The PDK used here is ASAP7 with modified .lib files: the timing, capacitance and power values were changed, while the .lef, .gds and wire RC files are unchanged. All results below are for the modified .lib, and differ from what the original PDK gives.

<file path="config.mk">
export PLATFORM = asap7
export DESIGN_NAME = trim_rx_flat
export DESIGN_NICKNAME = d
export VERILOG_FILES = /design/src/rtl/trim_rx_if.sv /design/src/rtl/trim_rx.sv /design/src/flat_wrapper.sv
export SDC_FILE = /design/constraint.sdc
export NUM_CORES = 1
export LEC_CHECK = 0
export ABC_AREA = 1
export BUFFER_PORTS_ARGS = -buffer_cell BUFx2_ASAP7_75t_R
export CORE_MARGIN = 3
export CORE_UTILIZATION = 45
export CORNER = TC
export CTS_CLUSTER_DIAMETER = 25
export DETAILED_ROUTE_END_ITERATION = 10
export HOLD_SLACK_MARGIN = 8.0
export PLACE_DENSITY = 0.75
export REMOVE_ABC_BUFFERS = 1
export SLEW_MARGIN = 15
export SYNTH_ARGS = -nofsm -noshare
export SYNTH_HDL_FRONTEND = slang
export SYNTH_SLANG_ARGS = --single-unit
export TC_NLDM_LIB_FILES = /design/modified/asap7sc7p5t_AO_RVT_TT_nldm_211120.lib /design/modified/asap7sc7p5t_INVBUF_RVT_TT_nldm_220122.lib /design/modified/asap7sc7p5t_OA_RVT_TT_nldm_211120.lib /design/modified/asap7sc7p5t_SIMPLE_RVT_TT_nldm_211120.lib /design/modified/asap7sc7p5t_SEQ_RVT_TT_nldm_220123.lib
</file>
<file path="constraint.sdc">
# times in ps, capacitances in fF
create_clock -name CLK50 -period 787 [get_ports CLK50]
set_input_delay 78.7 -clock CLK50 [delete_from_list [all_inputs] [get_ports CLK50]]
set_output_delay 78.7 -clock CLK50 [all_outputs]
set_load 2 [all_outputs]
</file>
<file path="src/rtl/trim_rx_if.sv">
// ============================================================================
// Module      : trim_rx_if
// Description : Serial trim link plus parallel trim-code bundle for trim_rx.
// Revision    : 1.0 - initial release
// ============================================================================
`default_nettype none

interface trim_rx_if #(
    parameter int WIDTH = 12
);
    logic             ENCLK;
    logic             DIN;
    logic [WIDTH-1:0] TRIM_OUT;
    logic             TRIM_VALID;
    logic             FRAME_ERR;
    logic             BUSY;

    // Generator / observer side
    modport master (
        output ENCLK, DIN,
        input  TRIM_OUT, TRIM_VALID, FRAME_ERR, BUSY
    );

    // Receiver side
    modport slave (
        input  ENCLK, DIN,
        output TRIM_OUT, TRIM_VALID, FRAME_ERR, BUSY
    );
endinterface

`default_nettype wire

</file>
<file path="src/rtl/trim_rx.sv">
// ============================================================================
// Module      : trim_rx
// Description : Oversampling deserializer for the bandgap trim link; rebuilds
//               the LSB-first trim word framed by ENCLK idle time.
// Revision    : 1.0 - initial release
// ============================================================================
`default_nettype none

module trim_rx #(
    parameter int WIDTH        = 12,
    parameter int SYNC_STAGES  = 2,
    parameter int IDLE_TIMEOUT = 60000000,
    parameter int CNT_W        = 26
) (
    input  logic     CLK50,
    input  logic     RST,
    trim_rx_if.slave bus
);

    localparam int               c_bit_w     = $clog2(WIDTH + 1);
    localparam logic [CNT_W-1:0] c_idle_last = CNT_W'(IDLE_TIMEOUT - 1);
    localparam logic [CNT_W-1:0] c_idle_max  = CNT_W'(IDLE_TIMEOUT);
    localparam logic [c_bit_w-1:0] c_width   = c_bit_w'(WIDTH);
    localparam logic [c_bit_w-1:0] c_one     = c_bit_w'(1);

    typedef enum logic [1:0] {
        ST_IDLE  = 2'd0,
        ST_RECV  = 2'd1,
        ST_FULL  = 2'd2,
        ST_DRAIN = 2'd3
    } state_t;

    state_t                 r_state;
    state_t                 w_state_nxt;
    logic [SYNC_STAGES-1:0] r_enclk_sync;
    logic [SYNC_STAGES-1:0] r_din_sync;
    logic                   r_enclk_d;
    logic [WIDTH-1:0]       r_shreg;
    logic [c_bit_w-1:0]     r_bitcnt;
    logic [CNT_W-1:0]       r_idle_cnt;
    logic [WIDTH-1:0]       r_trim;
    logic                   r_valid;
    logic                   r_err;

    logic                   w_event;
    logic                   w_din_s;
    logic                   w_timeout;
    logic                   w_shift;
    logic                   w_load;
    logic                   w_err_set;
    logic                   w_err_clr;
    logic [c_bit_w-1:0]     w_bitcnt_inc;
    logic [c_bit_w-1:0]     w_bitcnt_nxt;

    // Falling edge of the synchronized bit clock is the sample point
    assign w_event      = r_enclk_d & ~r_enclk_sync[SYNC_STAGES-1];
    assign w_din_s      = r_din_sync[SYNC_STAGES-1];
    assign w_timeout    = (r_idle_cnt == c_idle_last) && !w_event;
    assign w_bitcnt_inc = r_bitcnt + c_one;

    always_ff @(posedge CLK50 or posedge RST) begin
        if (RST) begin
            r_state <= ST_IDLE;
        end else begin
            r_state <= w_state_nxt;
        end
    end

    always_comb begin
        w_state_nxt  = r_state;
        w_shift      = 1'b0;
        w_load       = 1'b0;
        w_err_set    = 1'b0;
        w_err_clr    = 1'b0;
        w_bitcnt_nxt = r_bitcnt;
        case (r_state)
            ST_IDLE: begin
                if (w_event) begin
                    w_shift      = 1'b1;
                    w_bitcnt_nxt = c_one;
                    w_state_nxt  = ST_RECV;
                end
            end
            ST_RECV: begin
                if (w_event) begin
                    w_shift      = 1'b1;
                    w_bitcnt_nxt = w_bitcnt_inc;
                    if (w_bitcnt_inc == c_width) begin
                        w_state_nxt = ST_FULL;
                    end
                end else if (w_timeout) begin
                    w_err_set    = 1'b1;
                    w_bitcnt_nxt = '0;
                    w_state_nxt  = ST_IDLE;
                end
            end
            ST_FULL: begin
                if (w_event) begin
                    w_err_set   = 1'b1;
                    w_state_nxt = ST_DRAIN;
                end else if (w_timeout) begin
                    w_load       = 1'b1;
                    w_err_clr    = 1'b1;
                    w_bitcnt_nxt = '0;
                    w_state_nxt  = ST_IDLE;
                end
            end
            ST_DRAIN: begin
                if (w_timeout) begin
                    w_bitcnt_nxt = '0;
                    w_state_nxt  = ST_IDLE;
                end
            end
            default: begin
                w_state_nxt = ST_IDLE;
            end
        endcase
    end

    always_ff @(posedge CLK50 or posedge RST) begin
        if (RST) begin
            r_enclk_sync <= '0;
            r_din_sync   <= '0;
            r_enclk_d    <= 1'b0;
            r_shreg      <= '0;
            r_bitcnt     <= '0;
            r_idle_cnt   <= '0;
            r_trim       <= '0;
            r_valid      <= 1'b0;
            r_err        <= 1'b0;
        end else begin
            r_enclk_sync <= {r_enclk_sync[SYNC_STAGES-2:0], bus.ENCLK};
            r_din_sync   <= {r_din_sync[SYNC_STAGES-2:0], bus.DIN};
            r_enclk_d    <= r_enclk_sync[SYNC_STAGES-1];
            r_bitcnt     <= w_bitcnt_nxt;
            r_valid      <= w_load;

            if (w_shift) begin
                r_shreg <= {w_din_s, r_shreg[WIDTH-1:1]};
            end

            if (w_event) begin
                r_idle_cnt <= '0;
            end else if (r_idle_cnt != c_idle_max) begin
                r_idle_cnt <= r_idle_cnt + 1'b1;
            end

            // Word is committed whole, only once the frame has gone idle
            if (w_load) begin
                r_trim <= r_shreg;
            end

            if (w_err_set) begin
                r_err <= 1'b1;
            end else if (w_err_clr) begin
                r_err <= 1'b0;
            end
        end
    end

    assign bus.TRIM_OUT   = r_trim;
    assign bus.TRIM_VALID = r_valid;
    assign bus.FRAME_ERR  = r_err;
    assign bus.BUSY       = (r_state != ST_IDLE);

endmodule

`default_nettype wire

</file>
<file path="src/flat_wrapper.sv">
// flat-port wrapper written by rule: the top's interface ports become plain ports
module trim_rx_flat 
#(
    parameter int WIDTH        = 12,
    parameter int SYNC_STAGES  = 2,
    parameter int IDLE_TIMEOUT = 60000000,
    parameter int CNT_W        = 26
)
  (CLK50, RST, bus_ENCLK, bus_DIN, bus_TRIM_OUT, bus_TRIM_VALID, bus_FRAME_ERR, bus_BUSY);
  trim_rx_if #(.WIDTH(WIDTH)) bus_i ();
  input  logic CLK50;
  input  logic RST;
  input wire logic [$bits(bus_i.ENCLK)-1:0] bus_ENCLK;
  input wire logic [$bits(bus_i.DIN)-1:0] bus_DIN;
  output wire logic [$bits(bus_i.TRIM_OUT)-1:0] bus_TRIM_OUT;
  output wire logic [$bits(bus_i.TRIM_VALID)-1:0] bus_TRIM_VALID;
  output wire logic [$bits(bus_i.FRAME_ERR)-1:0] bus_FRAME_ERR;
  output wire logic [$bits(bus_i.BUSY)-1:0] bus_BUSY;
  assign bus_i.ENCLK = bus_ENCLK;
  assign bus_i.DIN = bus_DIN;
  assign bus_TRIM_OUT = bus_i.TRIM_OUT;
  assign bus_TRIM_VALID = bus_i.TRIM_VALID;
  assign bus_FRAME_ERR = bus_i.FRAME_ERR;
  assign bus_BUSY = bus_i.BUSY;
  trim_rx #(.WIDTH(WIDTH), .SYNC_STAGES(SYNC_STAGES), .IDLE_TIMEOUT(IDLE_TIMEOUT), .CNT_W(CNT_W)) u_core (.CLK50(CLK50), .RST(RST), .bus(bus_i));
endmodule
</file>
<file path="asap7_excerpts/config.mk">
# From asap7/config.mk (excerpt)
# The design's config.mk overrides what is set with ?=.
export DONT_USE_CELLS          = *x1p*_ASAP7* *xp*_ASAP7*
export DONT_USE_CELLS          += SDF* ICG*
export MIN_ROUTING_LAYER       ?= M2
export MIN_CLK_ROUTING_LAYER   ?= M4
export MAX_ROUTING_LAYER       ?= M7
</file>
<file path="asap7_excerpts/tech.lef">
# From asap7/lef/asap7_tech_1x_201209.lef (excerpt)
LAYER M2
  TYPE ROUTING ;
  DIRECTION HORIZONTAL ;
  WIDTH 0.018 ;
  PITCH 0.045 0.036 ;
END M2
LAYER M3
  TYPE ROUTING ;
  DIRECTION VERTICAL ;
  PITCH 0.036 ;
  WIDTH 0.018 ;
END M3
LAYER M4
  TYPE ROUTING ;
  DIRECTION HORIZONTAL ;
  PITCH 0.048 ;
  WIDTH 0.024 ;
END M4
LAYER M5
  TYPE ROUTING ;
  DIRECTION VERTICAL ;
  PITCH 0.048 ;
  WIDTH 0.024 ;
END M5
LAYER M6
  TYPE ROUTING ;
  DIRECTION HORIZONTAL ;
  PITCH 0.064 ;
  WIDTH 0.032 ;
END M6
LAYER M7
  TYPE ROUTING ;
  DIRECTION VERTICAL ;
  PITCH 0.064 ;
  WIDTH 0.032 ;
  TYPE ROUTING ;
  DIRECTION VERTICAL ;
END M7
# From asap7/lef/asap7sc7p5t_28_R_1x_220121a.lef (excerpt)
SITE asap7sc7p5t
  CLASS CORE ;
  SIZE 0.054 BY 0.270 ;
END asap7sc7p5t
</file>
<file path="asap7_excerpts/setRC.tcl">
# From asap7/setRC.tcl (excerpt)
# kohm/um and fF/um, for estimates until the routed wires are extracted.
set_layer_rc -layer M2 -resistance 4.62311E-02 -capacitance 1.84542E-01
set_layer_rc -layer M3 -resistance 3.63251E-02 -capacitance 1.53955E-01
set_layer_rc -layer M4 -resistance 2.03083E-02 -capacitance 1.89434E-01
set_layer_rc -layer M5 -resistance 1.93005E-02 -capacitance 1.71593E-01
set_layer_rc -layer M6 -resistance 1.18619E-02 -capacitance 1.76146E-01
set_layer_rc -layer M7 -resistance 1.25311E-02 -capacitance 1.47030E-01
set_wire_rc -signal -resistance 3.23151E-02 -capacitance 1.73323E-01
set_wire_rc -clock -resistance 5.13971E-02 -capacitance 1.44549E-01
</file>
<file path="asap7_excerpts/modified/cells.lib">
/* Modified .lib (not the original ASAP7 values) */
/* Excerpt of the modified library that the flow read. Cells: for some kinds of gate, the type with
   the most instances after synthesis (run 1). It also covers part of the worst setup path after
   layout (run 1). Some of that path's arcs have their delay table, with only the index points near
   the path's slews and loads. The other tables are samples, cut to their first index points. All
   files have the units and conditions of the first. Everything else is left out. */
/* /design/modified/asap7sc7p5t_AO_RVT_TT_nldm_211120.lib (modified) */
library (asap7sc7p5t_AO_RVT_TT_nldm_211120) {
  delay_model : table_lookup;
  capacitive_load_unit (1,ff);
  leakage_power_unit : "1pW";
  time_unit : "1ps";
  voltage_unit : "1V";
  nom_voltage : 0.7;
  lu_table_template (delay_template_7x7_x1) {
    variable_1 : input_net_transition;
    variable_2 : total_output_net_capacitance;
  }
  cell (AO21x1_ASAP7_75t_R) {
    area : 0.08748;
    leakage_power () {
      value : 100.706;
    }
    pin (Y) {
      direction : output;
      function : "(A1 * A2) + (B)";
      max_capacitance : 46.08;
      timing () {
        related_pin : "A1";
        timing_sense : positive_unate;
        timing_type : combinational;
        cell_rise (delay_template_7x7_x1) {
          index_1 ("5, 10, 20");
          index_2 ("0.72, 1.44");
          values ( \
            "20.3625, 24.3591", \
            "21.7155, 25.7102", \
            "24.2008, 28.1998" \
          );
        }
      }
    }
    pin (A1) {
      direction : input;
      capacitance : 0.600507;
    }
    pin (A2) {
      direction : input;
      capacitance : 0.615622;
    }
    pin (B) {
      direction : input;
      capacitance : 0.616396;
    }
  }
}
/* /design/modified/asap7sc7p5t_INVBUF_RVT_TT_nldm_220122.lib (modified) */
library (asap7sc7p5t_INVBUF_RVT_TT_nldm_211120) {
  lu_table_template (delay_template_7x7_x1) {
    variable_1 : input_net_transition;
    variable_2 : total_output_net_capacitance;
  }
  cell (BUFx2_ASAP7_75t_R) {
    area : 0.0729;
    leakage_power () {
      value : 80.4913;
    }
    pin (Y) {
      direction : output;
      function : "A";
      max_capacitance : 92.16;
      timing () {
        related_pin : "A";
        timing_sense : positive_unate;
        timing_type : combinational;
        cell_rise (delay_template_7x7_x1) {
          index_1 ("5, 10, 20");
          index_2 ("1.44, 2.88");
          values ( \
            "13.7113, 16.3958", \
            "15.1506, 17.7786", \
            "17.7662, 20.412" \
          );
        }
      }
    }
    pin (A) {
      direction : input;
      capacitance : 0.641135;
    }
  }
  cell (INVx1_ASAP7_75t_R) {
    area : 0.04374;
    leakage_power () {
      value : 27.1142;
    }
    pin (Y) {
      direction : output;
      function : "!A";
      max_capacitance : 46.08;
    }
    pin (A) {
      direction : input;
      capacitance : 0.799707;
    }
  }
  cell (INVx2_ASAP7_75t_R) {
    area : 0.05832;
    pin (Y) {
      direction : output;
      function : "!A";
      max_capacitance : 92.16;
      timing () {
        related_pin : "A";
        timing_sense : negative_unate;
        timing_type : combinational;
        cell_rise (delay_template_7x7_x1) {
          index_1 ("20, 40, 80");
          index_2 ("5.76, 11.52, 23.04, 46.08");
          values ( \
            "28.0537, 43.3524, 73.9442, 135.394", \
            "37.5451, 53.4603, 83.9421, 145.233", \
            "51.4354, 72.7232, 104.595, 165.869" \
          );
        }
      }
    }
    pin (A) {
      direction : input;
      capacitance : 1.53872;
    }
  }
}
/* /design/modified/asap7sc7p5t_OA_RVT_TT_nldm_211120.lib (modified) */
library (asap7sc7p5t_OA_RVT_TT_nldm_211120) {
  lu_table_template (delay_template_7x7_x1) {
    variable_1 : input_net_transition;
    variable_2 : total_output_net_capacitance;
  }
  power_lut_template (power_template_7x7_x1) {
    variable_1 : input_transition_time;
    variable_2 : total_output_net_capacitance;
  }
  cell (OAI21x1_ASAP7_75t_R) {
    area : 0.11664;
    leakage_power () {
      value : 85.4519;
    }
    pin (Y) {
      direction : output;
      function : "(!A1 * !A2) + (!B)";
      max_capacitance : 46.08;
      timing () {
        related_pin : "A2";
        timing_sense : negative_unate;
        timing_type : combinational;
        cell_rise (delay_template_7x7_x1) {
          index_1 ("20, 40");
          index_2 ("0.72, 1.44, 2.88");
          values ( \
            "10.3356, 12.5624, 16.685", \
            "12.9728, 15.6307, 20.3731" \
          );
        }
      }
      internal_power () {
        related_pin : "B";
        when : "(!A1 * A2)";
        rise_power (power_template_7x7_x1) {
          index_1 ("5, 10, 20");
          index_2 ("0.72, 1.44, 2.88");
          values ( \
            "0.295814, 0.298991, 0.304096", \
            "0.287197, 0.292952, 0.295043", \
            "0.283453, 0.285135, 0.291768" \
          );
        }
      }
    }
    pin (A1) {
      direction : input;
      capacitance : 1.23476;
    }
    pin (A2) {
      direction : input;
      capacitance : 1.05727;
    }
    pin (B) {
      direction : input;
      capacitance : 1.38827;
    }
  }
}
/* /design/modified/asap7sc7p5t_SIMPLE_RVT_TT_nldm_211120.lib (modified) */
library (asap7sc7p5t_SIMPLE_RVT_TT_nldm_211120) {
  lu_table_template (delay_template_7x7_x1) {
    variable_1 : input_net_transition;
    variable_2 : total_output_net_capacitance;
  }
  power_lut_template (power_template_7x7_x1) {
    variable_1 : input_transition_time;
    variable_2 : total_output_net_capacitance;
  }
  cell (AND3x1_ASAP7_75t_R) {
    area : 0.08748;
    leakage_power () {
      value : 49.3724;
    }
    pin (Y) {
      direction : output;
      function : "(A * B * C)";
      max_capacitance : 46.08;
      timing () {
        related_pin : "A";
        timing_sense : positive_unate;
        timing_type : combinational;
        cell_rise (delay_template_7x7_x1) {
          index_1 ("5, 10, 20");
          index_2 ("0.72, 1.44");
          values ( \
            "24.9696, 29.2816", \
            "26.4469, 30.8127", \
            "29.7142, 33.9546" \
          );
        }
      }
    }
    pin (A) {
      direction : input;
      capacitance : 0.55437;
    }
    pin (B) {
      direction : input;
      capacitance : 0.519834;
    }
    pin (C) {
      direction : input;
      capacitance : 0.519153;
    }
  }
  cell (NAND2x1_ASAP7_75t_R) {
    area : 0.08748;
    leakage_power () {
      value : 54.7413;
    }
    pin (Y) {
      direction : output;
      function : "(!A) + (!B)";
      max_capacitance : 46.08;
      timing () {
        related_pin : "A";
        timing_sense : negative_unate;
        timing_type : combinational;
        cell_rise (delay_template_7x7_x1) {
          index_1 ("5, 10, 20");
          index_2 ("0.72, 1.44, 2.88");
          values ( \
            "12.3487, 15.8761, 22.7561", \
            "14.3901, 18.0333, 24.8903", \
            "18.7433, 22.3179, 29.2598" \
          );
        }
      }
    }
    pin (A) {
      direction : input;
      capacitance : 0.950576;
    }
    pin (B) {
      direction : input;
      capacitance : 0.950718;
    }
  }
  cell (NOR2x1_ASAP7_75t_R) {
    area : 0.08748;
    leakage_power () {
      value : 68.1121;
    }
    pin (Y) {
      direction : output;
      function : "(!A * !B)";
      max_capacitance : 46.08;
      timing () {
        related_pin : "A";
        timing_sense : negative_unate;
        timing_type : combinational;
        cell_fall (delay_template_7x7_x1) {
          index_1 ("80, 160");
          index_2 ("1.44, 2.88, 5.76");
          values ( \
            "37.6429, 48.382, 65.0662", \
            "51.0061, 65.6184, 88.4561" \
          );
        }
      }
    }
    pin (A) {
      direction : input;
      capacitance : 1.20163;
    }
    pin (B) {
      direction : input;
      capacitance : 1.22062;
    }
  }
  cell (OR3x1_ASAP7_75t_R) {
    area : 0.08748;
    leakage_power () {
      value : 47.4175;
    }
    pin (Y) {
      direction : output;
      function : "(A) + (B) + (C)";
      max_capacitance : 46.08;
      internal_power () {
        related_pin : "C";
        rise_power (power_template_7x7_x1) {
          index_1 ("5, 10, 20");
          index_2 ("0.72, 1.44, 2.88");
          values ( \
            "0.0753468, 0.0784992, 0.0812191", \
            "0.0725687, 0.0756626, 0.0788759", \
            "0.0696772, 0.0720963, 0.0747401" \
          );
        }
      }
    }
    pin (A) {
      direction : input;
      capacitance : 0.721641;
    }
    pin (B) {
      direction : input;
      capacitance : 0.674736;
    }
    pin (C) {
      direction : input;
      capacitance : 0.675085;
    }
  }
  cell (OR3x2_ASAP7_75t_R) {
    area : 0.10206;
    pin (Y) {
      direction : output;
      function : "(A) + (B) + (C)";
      max_capacitance : 92.16;
      timing () {
        related_pin : "C";
        timing_sense : positive_unate;
        timing_type : combinational;
        cell_rise (delay_template_7x7_x1) {
          index_1 ("80, 160");
          index_2 ("5.76, 11.52, 23.04");
          values ( \
            "34.0836, 43.0799, 61.058", \
            "41.7053, 50.7464, 68.6314" \
          );
        }
      }
    }
    pin (A) {
      direction : input;
      capacitance : 0.721581;
    }
    pin (B) {
      direction : input;
      capacitance : 0.672357;
    }
    pin (C) {
      direction : input;
      capacitance : 0.708173;
    }
  }
  cell (TIEHIx1_ASAP7_75t_R) {
    area : 0.04374;
    leakage_power () {
      value : 0.762845;
    }
    pin (H) {
      direction : output;
      function : "1";
    }
  }
  cell (XOR2x2_ASAP7_75t_R) {
    area : 0.16038;
    leakage_power () {
      value : 157.935;
    }
    pin (Y) {
      direction : output;
      function : "(A * !B) + (!A * B)";
      max_capacitance : 92.16;
      timing () {
        related_pin : "A";
        timing_sense : positive_unate;
        timing_type : combinational;
        when : "!B";
        cell_rise (delay_template_7x7_x1) {
          index_1 ("5, 10, 20");
          index_2 ("1.44, 2.88, 5.76");
          values ( \
            "31.1324, 36.4123, 45.4612", \
            "32.7627, 38.039, 47.0878", \
            "35.7857, 41.0374, 50.0546" \
          );
        }
      }
    }
    pin (A) {
      direction : input;
      capacitance : 1.06817;
    }
    pin (B) {
      direction : input;
      capacitance : 1.12756;
    }
  }
}
/* /design/modified/asap7sc7p5t_SEQ_RVT_TT_nldm_220123.lib (modified) */
library (asap7sc7p5t_SEQ_RVT_TT_nldm_220123) {
  lu_table_template (delay_template_7x7) {
    variable_1 : input_net_transition;
    variable_2 : total_output_net_capacitance;
  }
  power_lut_template (passive_power_template_7x1) {
    variable_1 : input_transition_time;
  }
  cell (DFFASRHQNx1_ASAP7_75t_R) {
    area : 0.37908;
    leakage_power () {
      value : 147.163;
    }
    pin (QN) {
      direction : output;
      function : "IQN";
      max_capacitance : 46.08;
      timing () {
        related_pin : "CLK";
        timing_sense : non_unate;
        timing_type : rising_edge;
        cell_rise (delay_template_7x7) {
          index_1 ("10, 20, 40, 80");
          index_2 ("5.76, 11.52, 23.04");
          values ( \
            "90.539, 117.731, 169.254", \
            "94.3006, 121.516, 172.864", \
            "100.548, 127.736, 179.26", \
            "109.399, 136.606, 188.097" \
          );
        }
      }
    }
    pin (CLK) {
      direction : input;
      capacitance : 0.509189;
      internal_power () {
        when : "(!D * !RESETN * !SETN * !QN)";
        rise_power (passive_power_template_7x1) {
          index_1 ("5, 10");
          values ( \
            "0.371149, 0.36711" \
          );
        }
      }
    }
    pin (D) {
      direction : input;
      capacitance : 0.617847;
    }
    pin (RESETN) {
      direction : input;
      capacitance : 0.813769;
    }
    pin (SETN) {
      direction : input;
      capacitance : 1.1874;
    }
    ff (IQN,IQNN) {
      clear : "!SETN";
      clocked_on : "CLK";
      next_state : "!D";
      preset : "!RESETN";
    }
  }
}
</file>
# results with the modified .lib
Word level (Yosys, flattened, before mapping)
Cells that the tools add are included.
- mux-type cells: 21
- bitwise gates (word level): 2
- equality and inequality tests: 9
- add/subtract/negate cells: 2
- reductions and logical operators: 9
- operators by type and width (kind ; count):
    $mux 26 ; 2
    $add 26x1->26 const B ; 1
    $eq 26x26->1 const B ; 1
    $ne 26x26->1 const B ; 1
    $mux 4 ; 4
    $pmux 4 s4 ; 1
    $mux 2 ; 5
    $pmux 2 s4 ; 1
    $mux 1 ; 7
    $reduce_bool 2->1 ; 3
    $add 4x1->4 const B ; 1
    $eq 2x2->1 const B ; 2
    $eq 4x4->1 const B ; 1
    $reduce_and 2->1 ; 2
    $ne 3x3->1 const B ; 1
    $eq 2x1->1 const B ; 1
    $logic_not 2->1 ; 1
    $ne 2x1->1 const B ; 1
    $ne 2x2->1 const B ; 1
    $pmux 1 s2 ; 1
    $reduce_or 2->1 ; 1
    $and 1x1->1 ; 1
    $logic_and 1x1->1 ; 1
    $logic_not 1->1 ; 1
    $not 1->1 ; 1
- output and inout bits: 15
- input bits: 4
- word-level logic and storage cells: 53
- bits in registers: 63

Logic depth before layout (Yosys ltp)
Gate-level depths: netlist (run 1).
- depth in word-level cells: 9
- mapped depth: 9
- depth with buffers taken out: 7

Least setup slack after synthesis (run 1)
No wires, ideal clock.
- kind: reg2reg
- start: register u_core.r_enclk_sync[1]
- end: register u_core.r_trim[11], in the netlist u_core.bus.TRIM_OUT[11]
- period minus slack after synthesis: 303.0 ps
- data required time: 759.2 ps
- path slack: 484.0 ps
- library setup time: 27.8 ps
- stages on the path, launching flop included: 8
- arrival time: 275.2 ps
- buffers on the path: 1
- cell sequence: DFFASRHQNx1 INVx5 NOR2x1 OR3x1 OR3x2 OR3x2 BUFx12f OAI21x1
- longest elaborated chain between the ends: 7
- ends and longest elaborated chain (what ; line ; source):
    start, declared ; trim_rx.sv:35 ; logic [SYNC_STAGES-1:0] r_enclk_sync;
    start signal, assigned ; trim_rx.sv:132 ; r_enclk_sync <= {r_enclk_sync[SYNC_STAGES-2:0], bus.ENCLK};
    $not 1->1 (*) ; trim_rx.sv:56 ; assign w_event = r_enclk_d & ~r_enclk_sync[SYNC_STAGES-1];
    $and 1x1->1 (*) ; trim_rx.sv:56 ;
    $logic_not 1->1 ; trim_rx.sv:58 ; assign w_timeout = (r_idle_cnt == c_idle_last) && !w_event;
    $logic_and 1x1->1 ; trim_rx.sv:58 ;
    $mux 1 ; trim_rx.sv:101 ; end else if (w_timeout) begin
    $mux 1 (*) ; n/a ;
    $mux 1 (*) ; trim_rx.sv:76 ; case (r_state)
    end signal, assigned ; trim_rx.sv:150 ; r_trim <= r_shreg;
    end, declared ; trim_rx.sv:41 ; logic [WIDTH-1:0] r_trim;
Mark *: on every way between the ends. The rest lies on a longest branch, timed or not.
A chain may end at the register's enable or synchronous reset.

Worst setup path in the final report (run 1)
- start: register u_core.r_state[1]
- end: register u_core.r_err, in the netlist u_core.bus.FRAME_ERR
- longest elaborated chain between the ends: 3
- elaborated cells between the ends (all ways): 6
- those cells by class: eq/ne (2); mux (3); reduce/logical (1)
- ends and longest elaborated chain (what ; line ; source):
    start, declared ; trim_rx.sv:33 ; state_t r_state;
    start signal, assigned ; trim_rx.sv:65 ; r_state <= w_state_nxt;
    $eq 2x2->1 ; trim_rx.sv:76 ;
    $mux 1 ; trim_rx.sv:76 ;
    named net u_core.w_err_clr ; trim_rx.sv:51 ; logic w_err_clr;
    $reduce_bool 2->1 (no source line) ; n/a ;
    end signal, assigned ; trim_rx.sv:130 ; r_err <= 1'b0;
    end signal, assigned ; trim_rx.sv:154 ; r_err <= 1'b1;
    end signal, assigned ; trim_rx.sv:156 ; r_err <= 1'b0;
    end, declared ; trim_rx.sv:43 ; logic r_err;
The timed path passes the listed nets, and every way through them passes these cells.

The excerpt's cells in the synthesized netlist (run 1)
- cells by type (cell type ; count ; total area (um2)):
    DFFASRHQNx1 ; 63 ; 23.882
    OAI21x1 ; 57 ; 6.648
    INVx1 ; 41 ; 1.793
    OR3x1 ; 28 ; 2.449
    NAND2x1 ; 25 ; 2.187
    AND3x1 ; 14 ; 1.225
    AO21x1 ; 12 ; 1.050
    BUFx2 ; 11 ; 0.802
    NOR2x1 ; 9 ; 0.787
    OR3x2 ; 2 ; 0.204
    INVx2 ; 2 ; 0.117
    XOR2x2 ; 1 ; 0.160
    TIEHIx1 ; 1 ; 0.044
    other types (15) ; 68 ; 7.275
    total ; 334 ; 48.624

Slew, load and delay along the final worst setup path (run 1)
With extracted wires. A load is pins plus wire; the timer also models wire resistance, so a delay can differ from the table's value at that load.
- kind: reg2reg
- launch clock arrival: 51.7 ps
- arc by arc (cell type ; timing arc ; edge in and out ; input wire delay (ps) ; input slew (ps) ; load capacitance (fF) ; cell delay (ps)):
    DFFASRHQNx1 ; CLK->QN ; rise->rise ; 0.0 ; 26.2 ; 10.60 ; 118.7
    NOR2x1 ; A->Y ; rise->fall ; 0.5 ; 121.1 ; 3.55 ; 61.6
    INVx2 ; A->Y ; fall->rise ; 0.5 ; 68.1 ; 17.13 ; 81.0
    OR3x2 ; C->Y ; rise->rise ; 0.4 ; 120.0 ; 17.13 ; 54.0
    INVx4 ; A->Y ; rise->fall ; 1.9 ; 66.4 ; 1.79 ; 17.5
    OAI21x1 ; A2->Y ; fall->rise ; 0.1 ; 20.4 ; 0.75 ; 10.5
- arrival time: 398.7 ps
- data required time: 819.6 ps
- path slack: 420.9 ps

# results with the modified .lib
==> impl_metrics.tcl, run 1 <==
set metrics [dict create \
    crit_required_ps 820 \
    yosysSeqAreaShare 0.4912 \
    drive_above_1_share 0.2254 \
    num_io_pins 19 \
    max-slew-margin-rel 0.5368 \
    routed_wl_um 827 \
    track_usage 0.03883 \
    route.detailed.drc 0 \
    seqCellArea_um2 23.88 \
    nets 417 \
    cts_tree "done" \
    fin_util 0.5362 \
    gp_congestion 0.5207 \
    ir_drop_uv 2109 \
    initial_utilization 0.4695 \
    avgSynthCellArea_um2 0.1456 \
    synth_comb_area_leader "compound AO/OA/AOI/OAI gates" \
    die_h_um 16.39 \
    pre_cts_slack_ps 422.9 \
    cts_inserted_buffers 9 \
    ys_seq_elements 63 \
    final_cell_mix "DFFASRHQNx1, TIEHIx1, OAI21x1" \
    worst_slack_ps 420.9 \
    combPwrFrac 0.234 \
    drt-wirelength-per-cell_um 1.684 \
    antenna_cells 0 \
    max-cap-violations 0 \
    internal_power_uw 190.2 \
    areaGrowthSynthToFinish_pct 14.21 \
    synth-compound-area-share 0.2210 \
    hold_viol 0 \
    synthCells 334 \
    cp_max_fo 14 \
    start_kind "flip-flop" \
    power_switching_uw 96.43 \
    r2r_end "u_core.bus.FRAME_ERR$_DFFE_PP0P_" \
    first_pass_iters 2 \
    synthAdderAreaFrac 0 \
    status "finished, final reports clean" \
    reg2reg_setup_slack_ps 421 \
    multi_input_area_um2 21.21 \
    grt_max_degree 64 \
    finalCritPeriodShare 0.4652 \
    cts.path.max_buffers 2 \
    rows 37 \
    hold_buffers 0 \
    gr-total-overflow 0 \
    hold_path_class "input port to flip-flop" \
    die_area_um2 268.8 \
    htree_num_levels 3 \
    seq_power_share 0.488 \
    fmax_mhz 2732 \
    p_leak_nw 21.56 \
    power_density_nw_per_um2 5163 \
    cp-end-kind "flip-flop" \
    worst_pin_slew_ps 148.2 \
    synthDistinctLibCells 28 \
    hold_depth 1 \
    first_iter_violations 65 \
    criticalPathCategory "flip-flop to flip-flop" \
    worstReg2RegStart "u_core.r_state[1]$_DFFE_PP0P_" \
    clockRootBuffer "BUFx2" \
    synthSimpleGateAreaFrac 0.2120 \
    stdcell_count 491 \
    vias 3155 \
    fin_total_pwr_uw 286.7 \
    rsz0062_at_grt "no" \
    ctsResizeCount 0 \
    startpoint "u_core.r_state[1]$_DFFE_PP0P_" \
    fin_setup_tns_ps 0 \
    die_x_um 16.39 \
    place_inst 474 \
    cts.clk_slew.worst_paths_ps 27 \
    ant_nets 0 \
    min_to "u_core.r_din_sync[0]$_DFF_PP0_" \
    final-max-slew-violation-count 0 \
    layout_min_cycle_time_ps 366.1 \
    cp.arrival_ps 399 \
    min-delay-start "bus_DIN" \
    post-dp-hpwl_um 616.9 \
    clock_latency_ps 53 \
    synth-xor-area-share 0.003298 \
    fin_skew_ps 4.466 \
    fill_cells 520 \
    postCtsSetupRepairBufs 0 \
    ys_warn_count 1 \
    synthesis.area_um2 48.62 \
    io_buffers 18 \
    reg2reg_depth 5 \
    clkPwrFrac 0.278 \
    setup_viol 0 \
    via_per_inst 6.426 \
    cts_sinks 63 \
    grt_pass1_vias 2868 \
    swShare 0.3363 \
    core_area_um2 103.6 \
    grt_first_pass_wirelength_um 1378 \
]
-- registers in the layout, indices dropped and copies added, names as in the netlist --
name,flops
u_core.r_idle_cnt,26
u_core.bus.TRIM_OUT,12
u_core.r_shreg,12
u_core.r_bitcnt,4
u_core.r_din_sync,2
u_core.r_enclk_sync,2
u_core.r_state,2
u_core.bus.FRAME_ERR,1
u_core.bus.TRIM_VALID,1
u_core.r_enclk_d,1
-- cells in the mapped netlist --
| cell | count | area, um2 |
|---|---|---|
| INVx1 | 41 | 1.793 |
| OR5x1 | 1 | 0.1166 |
| BUFx3 | 2 | 0.1750 |
| OA31x2 | 2 | 0.4374 |
| AO21x1 | 12 | 1.050 |
| OA211x2 | 5 | 0.5832 |
| OR4x1 | 7 | 0.7144 |
| BUFx12f | 1 | 0.2624 |
| INVx4 | 1 | 0.08748 |
| OA21x2 | 15 | 1.531 |
| AND3x1 | 14 | 1.225 |
| DFFASRHQNx1 | 63 | 23.88 |
| BUFx2 | 11 | 0.8019 |
| XOR2x2 | 1 | 0.1604 |
| NAND2x1 | 25 | 2.187 |
| BUFx6f | 1 | 0.1458 |
| NOR2x1 | 9 | 0.7873 |
| TIEHIx1 | 1 | 0.04374 |
| OR3x2 | 2 | 0.2041 |
| OR2x6 | 2 | 0.3499 |
| AOI21x1 | 3 | 0.3499 |
| INVx5 | 1 | 0.1021 |
| INVx2 | 2 | 0.1166 |
| OAI21x1 | 57 | 6.648 |
| AND2x2 | 8 | 0.6998 |
| AOI22x1 | 1 | 0.1458 |
| OR2x2 | 18 | 1.575 |
| OR3x1 | 28 | 2.449 |
-- stage by stage --
stage	hold WS (ps)	area, um2
global route	10.35	55.54
finish	17.95	55.54
floorplan	54.35	49.95
detailed placement	57.25	53.54
CTS	15.23	55.07
global placement	56.37	53.54
-- per-layer routing --
layer  track usage  share of wire  wire length, um  vias to the layer above
M4         0.01392          0.092               76                       25
M2         0.09098           0.40              332                     1762
M7               0              0                0                        -
M5         0.01369          0.027               22                        0
M3         0.07135           0.48              395                      166
M1               -              -                -                     1202
M6               0              0                0                        0
-- worst max-delay path by stage --
stage	to	cells after the start	slack (ps)
after global placement	u_core.bus.FRAME_ERR$_DFFE_PP0P_	7	434
after global routing	u_core.bus.FRAME_ERR$_DFFE_PP0P_	5	406
after CTS	u_core.bus.FRAME_ERR$_DFFE_PP0P_	5	422
after detailed placement	u_core.bus.FRAME_ERR$_DFFE_PP0P_	5	423
after floorplan	u_core.bus.FRAME_ERR$_DFFE_PP0P_	5	450
final	u_core.bus.FRAME_ERR$_DFFE_PP0P_	5	421
-- power by group through the flow --
stage	Sequential, mW	Combinational [mW]	Clock (mW)
after floorplan	0.140	0.0584	0
after global placement	0.142	0.0653	0
after detailed placement	0.143	0.0661	0
after CTS	0.140	0.0663	0.0803
after global routing	0.141	0.0708	0.0832
final	0.140	0.0672	0.0796
-- area by class of cell --
type	count	area share
clock buffer	13	0.02520
clock inverter	2	0.002363
inverter	45	0.03833
multi-input combinational	210	0.3820
sequential	63	0.4300
tap	74	0.03886
tie	63	0.04962
timing repair buffer	21	0.03360
-- critical path, cell delays in order (launching register included) --
cell,delay (ps)
DFFASRHQNx1,119
NOR2x1,62
INVx2,81
OR3x2,54
INVx4,17
OAI21x1,10
-- cell families (layout without fill, tap and decap cells) --
kind of cell           after synthesis  count (layout)
AND/OR/NAND/NOR                    114             114
other                                1              63
buffers and inverters               60              81
flip-flops                          63              63
AO/OA/AOI/OAI                       95              95
XOR/XNOR                             1               1
No activity file was read; power rests on OpenSTA's default activity.
==> run 2: changes to the inputs <==
==> constraint.sdc (replaced) <==
# times in ps, capacitances in fF
create_clock -name CLK50 -period 340 [get_ports CLK50]
set_input_delay 34 -clock CLK50 [delete_from_list [all_inputs] [get_ports CLK50]]
set_output_delay 34 -clock CLK50 [all_outputs]
set_load 2 [all_outputs]
# results with the modified .lib
==> impl_metrics.tcl, run 2 (same netlist as run 1, synthesis figures left out) <==
set metrics [dict create \
    status "finished, final reports clean" \
    track_usage 0.03912 \
    fin_setup_tns_ps 0 \
    fmax_mhz 3237 \
    fin_skew_ps 5.794 \
    htree_num_levels 3 \
    antenna_cells 0 \
    finalCritPeriodShare 0.9086 \
    combPwrFrac 0.239 \
    p_leak_nw 23.01 \
    ir_drop_uv 5125 \
    internal_power_uw 503.2 \
    max-cap-violations 0 \
    cts_tree "done" \
    drt-wirelength-per-cell_um 1.626 \
    initial_utilization 0.4695 \
    cts_inserted_buffers 9 \
    num_io_pins 19 \
    first_iter_violations 82 \
    die_area_um2 268.8 \
    rows 37 \
    route.detailed.drc 0 \
    layout_min_cycle_time_ps 308.9 \
    grt_first_pass_wirelength_um 1395 \
    largest-register "u_core.r_idle_cnt" \
    stdcell_count 508 \
    cp_max_fo 13 \
    post-dp-hpwl_um 623.6 \
    hold_path_class "input port to asynchronous set/reset pin" \
    gr-total-overflow 0 \
    clkPwrFrac 0.337 \
    postCtsSetupRepairBufs 0 \
    core_area_um2 103.6 \
    cp-end-kind "flip-flop" \
    clock_latency_ps 55 \
    start_kind "flip-flop" \
    power_switching_uw 236.0 \
    final_cell_area_um2 57.21 \
    die_h_um 16.39 \
    io_buffers 18 \
    fin_total_pwr_uw 739.2 \
    final_cell_mix "DFFASRHQNx1, TIEHIx1, OAI21x1" \
    die_x_um 16.39 \
    dpl_cell_area_um2 54.38 \
    seq_power_share 0.424 \
    drive_above_1_share 0.2558 \
    swShare 0.3193 \
    criticalPathCategory "flip-flop to flip-flop" \
    cts_sinks 63 \
    hold_viol 0 \
    setup_viol 0 \
    gp_congestion 0.5377 \
    rsz0062_at_grt "no" \
    first_pass_iters 4 \
    vias 3167 \
    grt_pass1_vias 2990 \
    cp.arrival_ps 342 \
    cts.path.max_buffers 2 \
    final-max-slew-violation-count 0 \
    grt_max_degree 36 \
    routed_wl_um 826 \
    pre_cts_slack_ps 33.83 \
    place_inst 483 \
    power_density_nw_per_um2 12920 \
    via_per_inst 6.234 \
    cts.clk_slew.worst_paths_ps 32 \
    worst_slack_ps 31.09 \
    nets 433 \
    worst_pin_slew_ps 151.5 \
    ant_nets 0 \
    crit_required_ps 373 \
    largest_reg_flops 26 \
    max-slew-margin-rel 0.5265 \
    areaGrowthSynthToFinish_pct 17.66 \
    clockRootBuffer "BUFx2" \
]
==> run 2: changes by cell type in the layout (fill, tap and decap cells not counted) <==
cell     previous run  this run
BUFx12f             1         0
INVx2               3         2
BUFx10              1         0
BUFx3               1         9
INVx3               2         1
BUFx6f              0         1
BUFx2              28        36
INVx5               1         3
BUFx16f             1         3
==> run 2: layout make-up <==
class,count,area [um2]
Multi-Input combinational cell,210,21.21
Clock inverter,2,0.2041
Tap cell,74,2.158
Sequential cell,63,23.88
Tie cell,63,2.756
Fill cell,537,46.36
Timing Repair Buffer,37,2.901
Inverter,45,2.129
Clock buffer,14,1.968
==> run 2: critical path, cell delays in order, from the launching register on <==
cell,delay (ps)
DFFASRHQNx1,91
OR2x6,30
OR2x6,23
OR2x2,28
OR3x2,38
OR3x2,52
INVx4,21
==> run 2: path summary, 6_finish.rpt <==
kind,from,to,slack (ps),cells after the start
max in group asynchronous,RST,u_core.r_idle_cnt[22]$_DFFE_PP0P_,232,4
worst min register to register,u_core.r_shreg[10]$_DFFE_PP0P_,u_core.bus.TRIM_OUT[10]$_DFFE_PP0P_,51,1
min in group CLK50,bus_ENCLK,u_core.r_enclk_sync[0]$_DFF_PP0_,25,5
worst max-delay path,u_core.r_idle_cnt[1]$_DFFE_PP0P_,u_core.bus.TRIM_VALID$_DFF_PP0_,31,6
worst max register to register,u_core.r_idle_cnt[1]$_DFFE_PP0P_,u_core.bus.TRIM_VALID$_DFF_PP0_,31,6
worst min-delay path,RST,u_core.r_shreg[9]$_DFFE_PP0P_,17,3
==> run 2: stage by stage <==
step	hold WS, ps	util
after global placement	35.33	0.5251
after detailed placement	35.36	0.5251
after floorplan	22.38	-
after CTS	8.056	0.5510
after global routing	16.64	0.5524
final	16.81	0.5524
==> run 2: metal layers <==
metal,up-vias,wire [um],part of all wire,global-route usage
M7,-,0,0,0
M6,0,0,0,0
M5,0,16,0.019,0.01235
M4,22,67,0.081,0.01304
M3,152,418,0.51,0.07513
M2,1758,323,0.39,0.08992
M1,1235,-,-,-
==> run 2: timing repair <==
action | CTS | global route
resized for setup | 0 | 0
hold buffers | 7 | 2
hold endpoints to repair | 36 | 2
==> run 2: power groups by stage <==
stage / logic [mW] / registers (mW) / clock network [mW]
4_1_cts: 0.177 / 0.314 / 0.252
6_report: 0.177 / 0.314 / 0.249
2_1_floorplan: 0.135 / 0.324 / 0
3_5_place_dp: 0.174 / 0.322 / 0
3_3_place_gp: 0.172 / 0.321 / 0
5_1_grt: 0.186 / 0.316 / 0.260
==> run 3: changes to the inputs <==
--- a/config.mk
+++ b/config.mk
@@ -7,13 +7,15 @@
 export LEC_CHECK = 0
 export ABC_AREA = 1
 export BUFFER_PORTS_ARGS = -buffer_cell BUFx2_ASAP7_75t_R
+export CELL_PAD_IN_SITES_DETAIL_PLACEMENT = 1
+export CELL_PAD_IN_SITES_GLOBAL_PLACEMENT = 2
 export CORE_MARGIN = 3
-export CORE_UTILIZATION = 45
+export CORE_UTILIZATION = 42
 export CORNER = TC
 export CTS_CLUSTER_DIAMETER = 25
 export DETAILED_ROUTE_END_ITERATION = 10
 export HOLD_SLACK_MARGIN = 8.0
-export PLACE_DENSITY = 0.75
+export PLACE_DENSITY = 0.92
 export REMOVE_ABC_BUFFERS = 1
 export SLEW_MARGIN = 15
 export SYNTH_ARGS = -nofsm -noshare
# results with the modified .lib
==> impl_metrics.tcl, run 3 (same netlist as run 1, synthesis figures left out) <==
set metrics [dict create \
    status "finished, final reports clean" \
    cp-end-kind "flip-flop" \
    rows 38 \
    drive_above_1_share 0.2523 \
    grt_first_pass_wirelength_um 1500 \
    fin_total_pwr_uw 746.6 \
    largest-register "u_core.r_idle_cnt" \
    htree_num_levels 3 \
    fin_skew_ps 3.616 \
    drt-wirelength-per-cell_um 1.793 \
    rsz0062_at_grt "no" \
    cp.arrival_ps 357 \
    nets 431 \
    whs_ps 15.43 \
    gp_congestion 0.5139 \
    path_delay_family "simple AND/OR/NAND/NOR gates" \
    cts_inserted_buffers 9 \
    final-max-slew-violation-count 0 \
    max_stage_delay_ps 88 \
    fmax_mhz 3200 \
    max-cap-violations 0 \
    grt_pass1_vias 3075 \
    criticalPathCategory "flip-flop to flip-flop" \
    clockRootBuffer "BUFx4" \
    cts.path.max_buffers 2 \
    path_buf_inv 2 \
    hold_path_class "input port to asynchronous set/reset pin" \
    fin_setup_tns_ps 0 \
    hold_viol 0 \
    postCtsSetupRepairBufs 0 \
    die_h_um 16.76 \
    gr-total-overflow 0 \
    core_area_um2 109.7 \
    largest_reg_flops 26 \
    areaGrowthSynthToFinish_pct 17.63 \
    route.detailed.drc 0 \
    routed_wl_um 911 \
    max-slew-margin-rel 0.5309 \
    finalCritPeriodShare 0.9190 \
    clock_latency_ps 52 \
    io_buffers 18 \
    slowest_stage "DFFASRHQNx1" \
    p_leak_nw 23.09 \
    cp_cell_sequence "INVx1 > NAND2x1 > OR3x1 > OR2x2 > OR3x1 > BUFx6f > OAI21x1 > OAI21x1" \
    fin_util 0.5214 \
    ant_nets 0 \
    post-dp-hpwl_um 671 \
    ir_drop_uv 4823 \
    cts_tree "done" \
    first_pass_iters 4 \
    start_kind "flip-flop" \
    num_io_pins 19 \
    cp_max_fo 8 \
    worst_pin_slew_ps 150.1 \
    via_per_inst 6.295 \
    die_x_um 16.76 \
    power_density_nw_per_um2 13050 \
    antenna_cells 0 \
    final_cell_mix "DFFASRHQNx1, TIEHIx1, OAI21x1" \
    cts.clk_slew.worst_paths_ps 20 \
    crit_required_ps 385 \
    worstReg2RegStart "u_core.r_idle_cnt[20]$_DFFE_PP0P_" \
    initial_utilization 0.4432 \
    setup_viol 0 \
    vias 3198 \
    grt_max_degree 34 \
    first_iter_violations 59 \
    cts_sinks 63 \
    layout_min_cycle_time_ps 312.5 \
    die_area_um2 280.9 \
    track_usage 0.04063 \
    startpoint "u_core.r_idle_cnt[20]$_DFFE_PP0P_" \
]
run 3: cell types whose count changed in the layout (fill, tap and decap cells not counted), sizes merged:
| cell | previous run | this run |
|---|---|---|
| BUF | 51 | 47 |
| INV | 47 | 49 |
run 3: worst paths after layout:
kind / end / slack [ps] / depth (start not counted)
min reg2reg: u_core.r_shreg[11]$_DFFE_PP0P_ / 54 / 1
max: u_core.bus.TRIM_OUT[1]$_DFFE_PP0P_ / 28 / 8
min in group CLK50: u_core.r_enclk_sync[0]$_DFF_PP0_ / 18 / 4
max reg2reg: u_core.bus.TRIM_OUT[1]$_DFFE_PP0P_ / 28 / 8
max in group asynchronous: u_core.bus.TRIM_OUT[0]$_DFFE_PP0P_ / 233 / 4
min: u_core.r_din_sync[0]$_DFF_PP0_ / 15 / 3
run 3: layout make-up:
class / instances / area [um2]
clock buffer: 12 / 1.881
timing repair buffer: 35 / 2.814
tap: 76 / 2.216
tie: 63 / 2.756
clock inverter: 4 / 0.3062
fill: 761 / 52.50
inverter: 45 / 2.129
sequential: 63 / 23.88
multi-input combinational: 210 / 21.21
run 3: layer usage:
metal	part of all wire	global-route usage	up-vias	wire (um)
M7	0	0	-	0
M6	0	0	0	0
M5	0.031	0.01680	0	28
M4	0.049	0.009520	25	45
M3	0.50	0.08025	110	459
M2	0.41	0.09083	1832	378
M1	-	-	1231	-
run 3: stage by stage:
step	std cells	area, um2	worst slack (ps)
3_3_place_gp	485	54.50	34.72
6_report	508	57.20	27.53
4_1_cts	508	57.20	27.95
2_1_floorplan	381	49.95	3.268
3_5_place_dp	485	54.50	31.16
5_1_grt	508	57.20	17.62
run 3: where the power goes:
part	internal [mW]	leakage (nW)	switching, mW	total [mW]
Clock	0.157	1.72	0.0998	0.257
Combinational	0.0778	16.5	0.0976	0.175
Sequential	0.273	4.88	0.0418	0.315
run 3: what timing repair did:
action / CTS / global route
endpoints found under the setup margin: 0 / 0
endpoints found under the hold margin: 15 / 0
hold buffers: 7 / 0
gates resized for setup: 0 / 0
run 3: worst min-delay path: stages:
cell and delay (ps):
BUFx2 12, BUFx2 15, INVx3 51
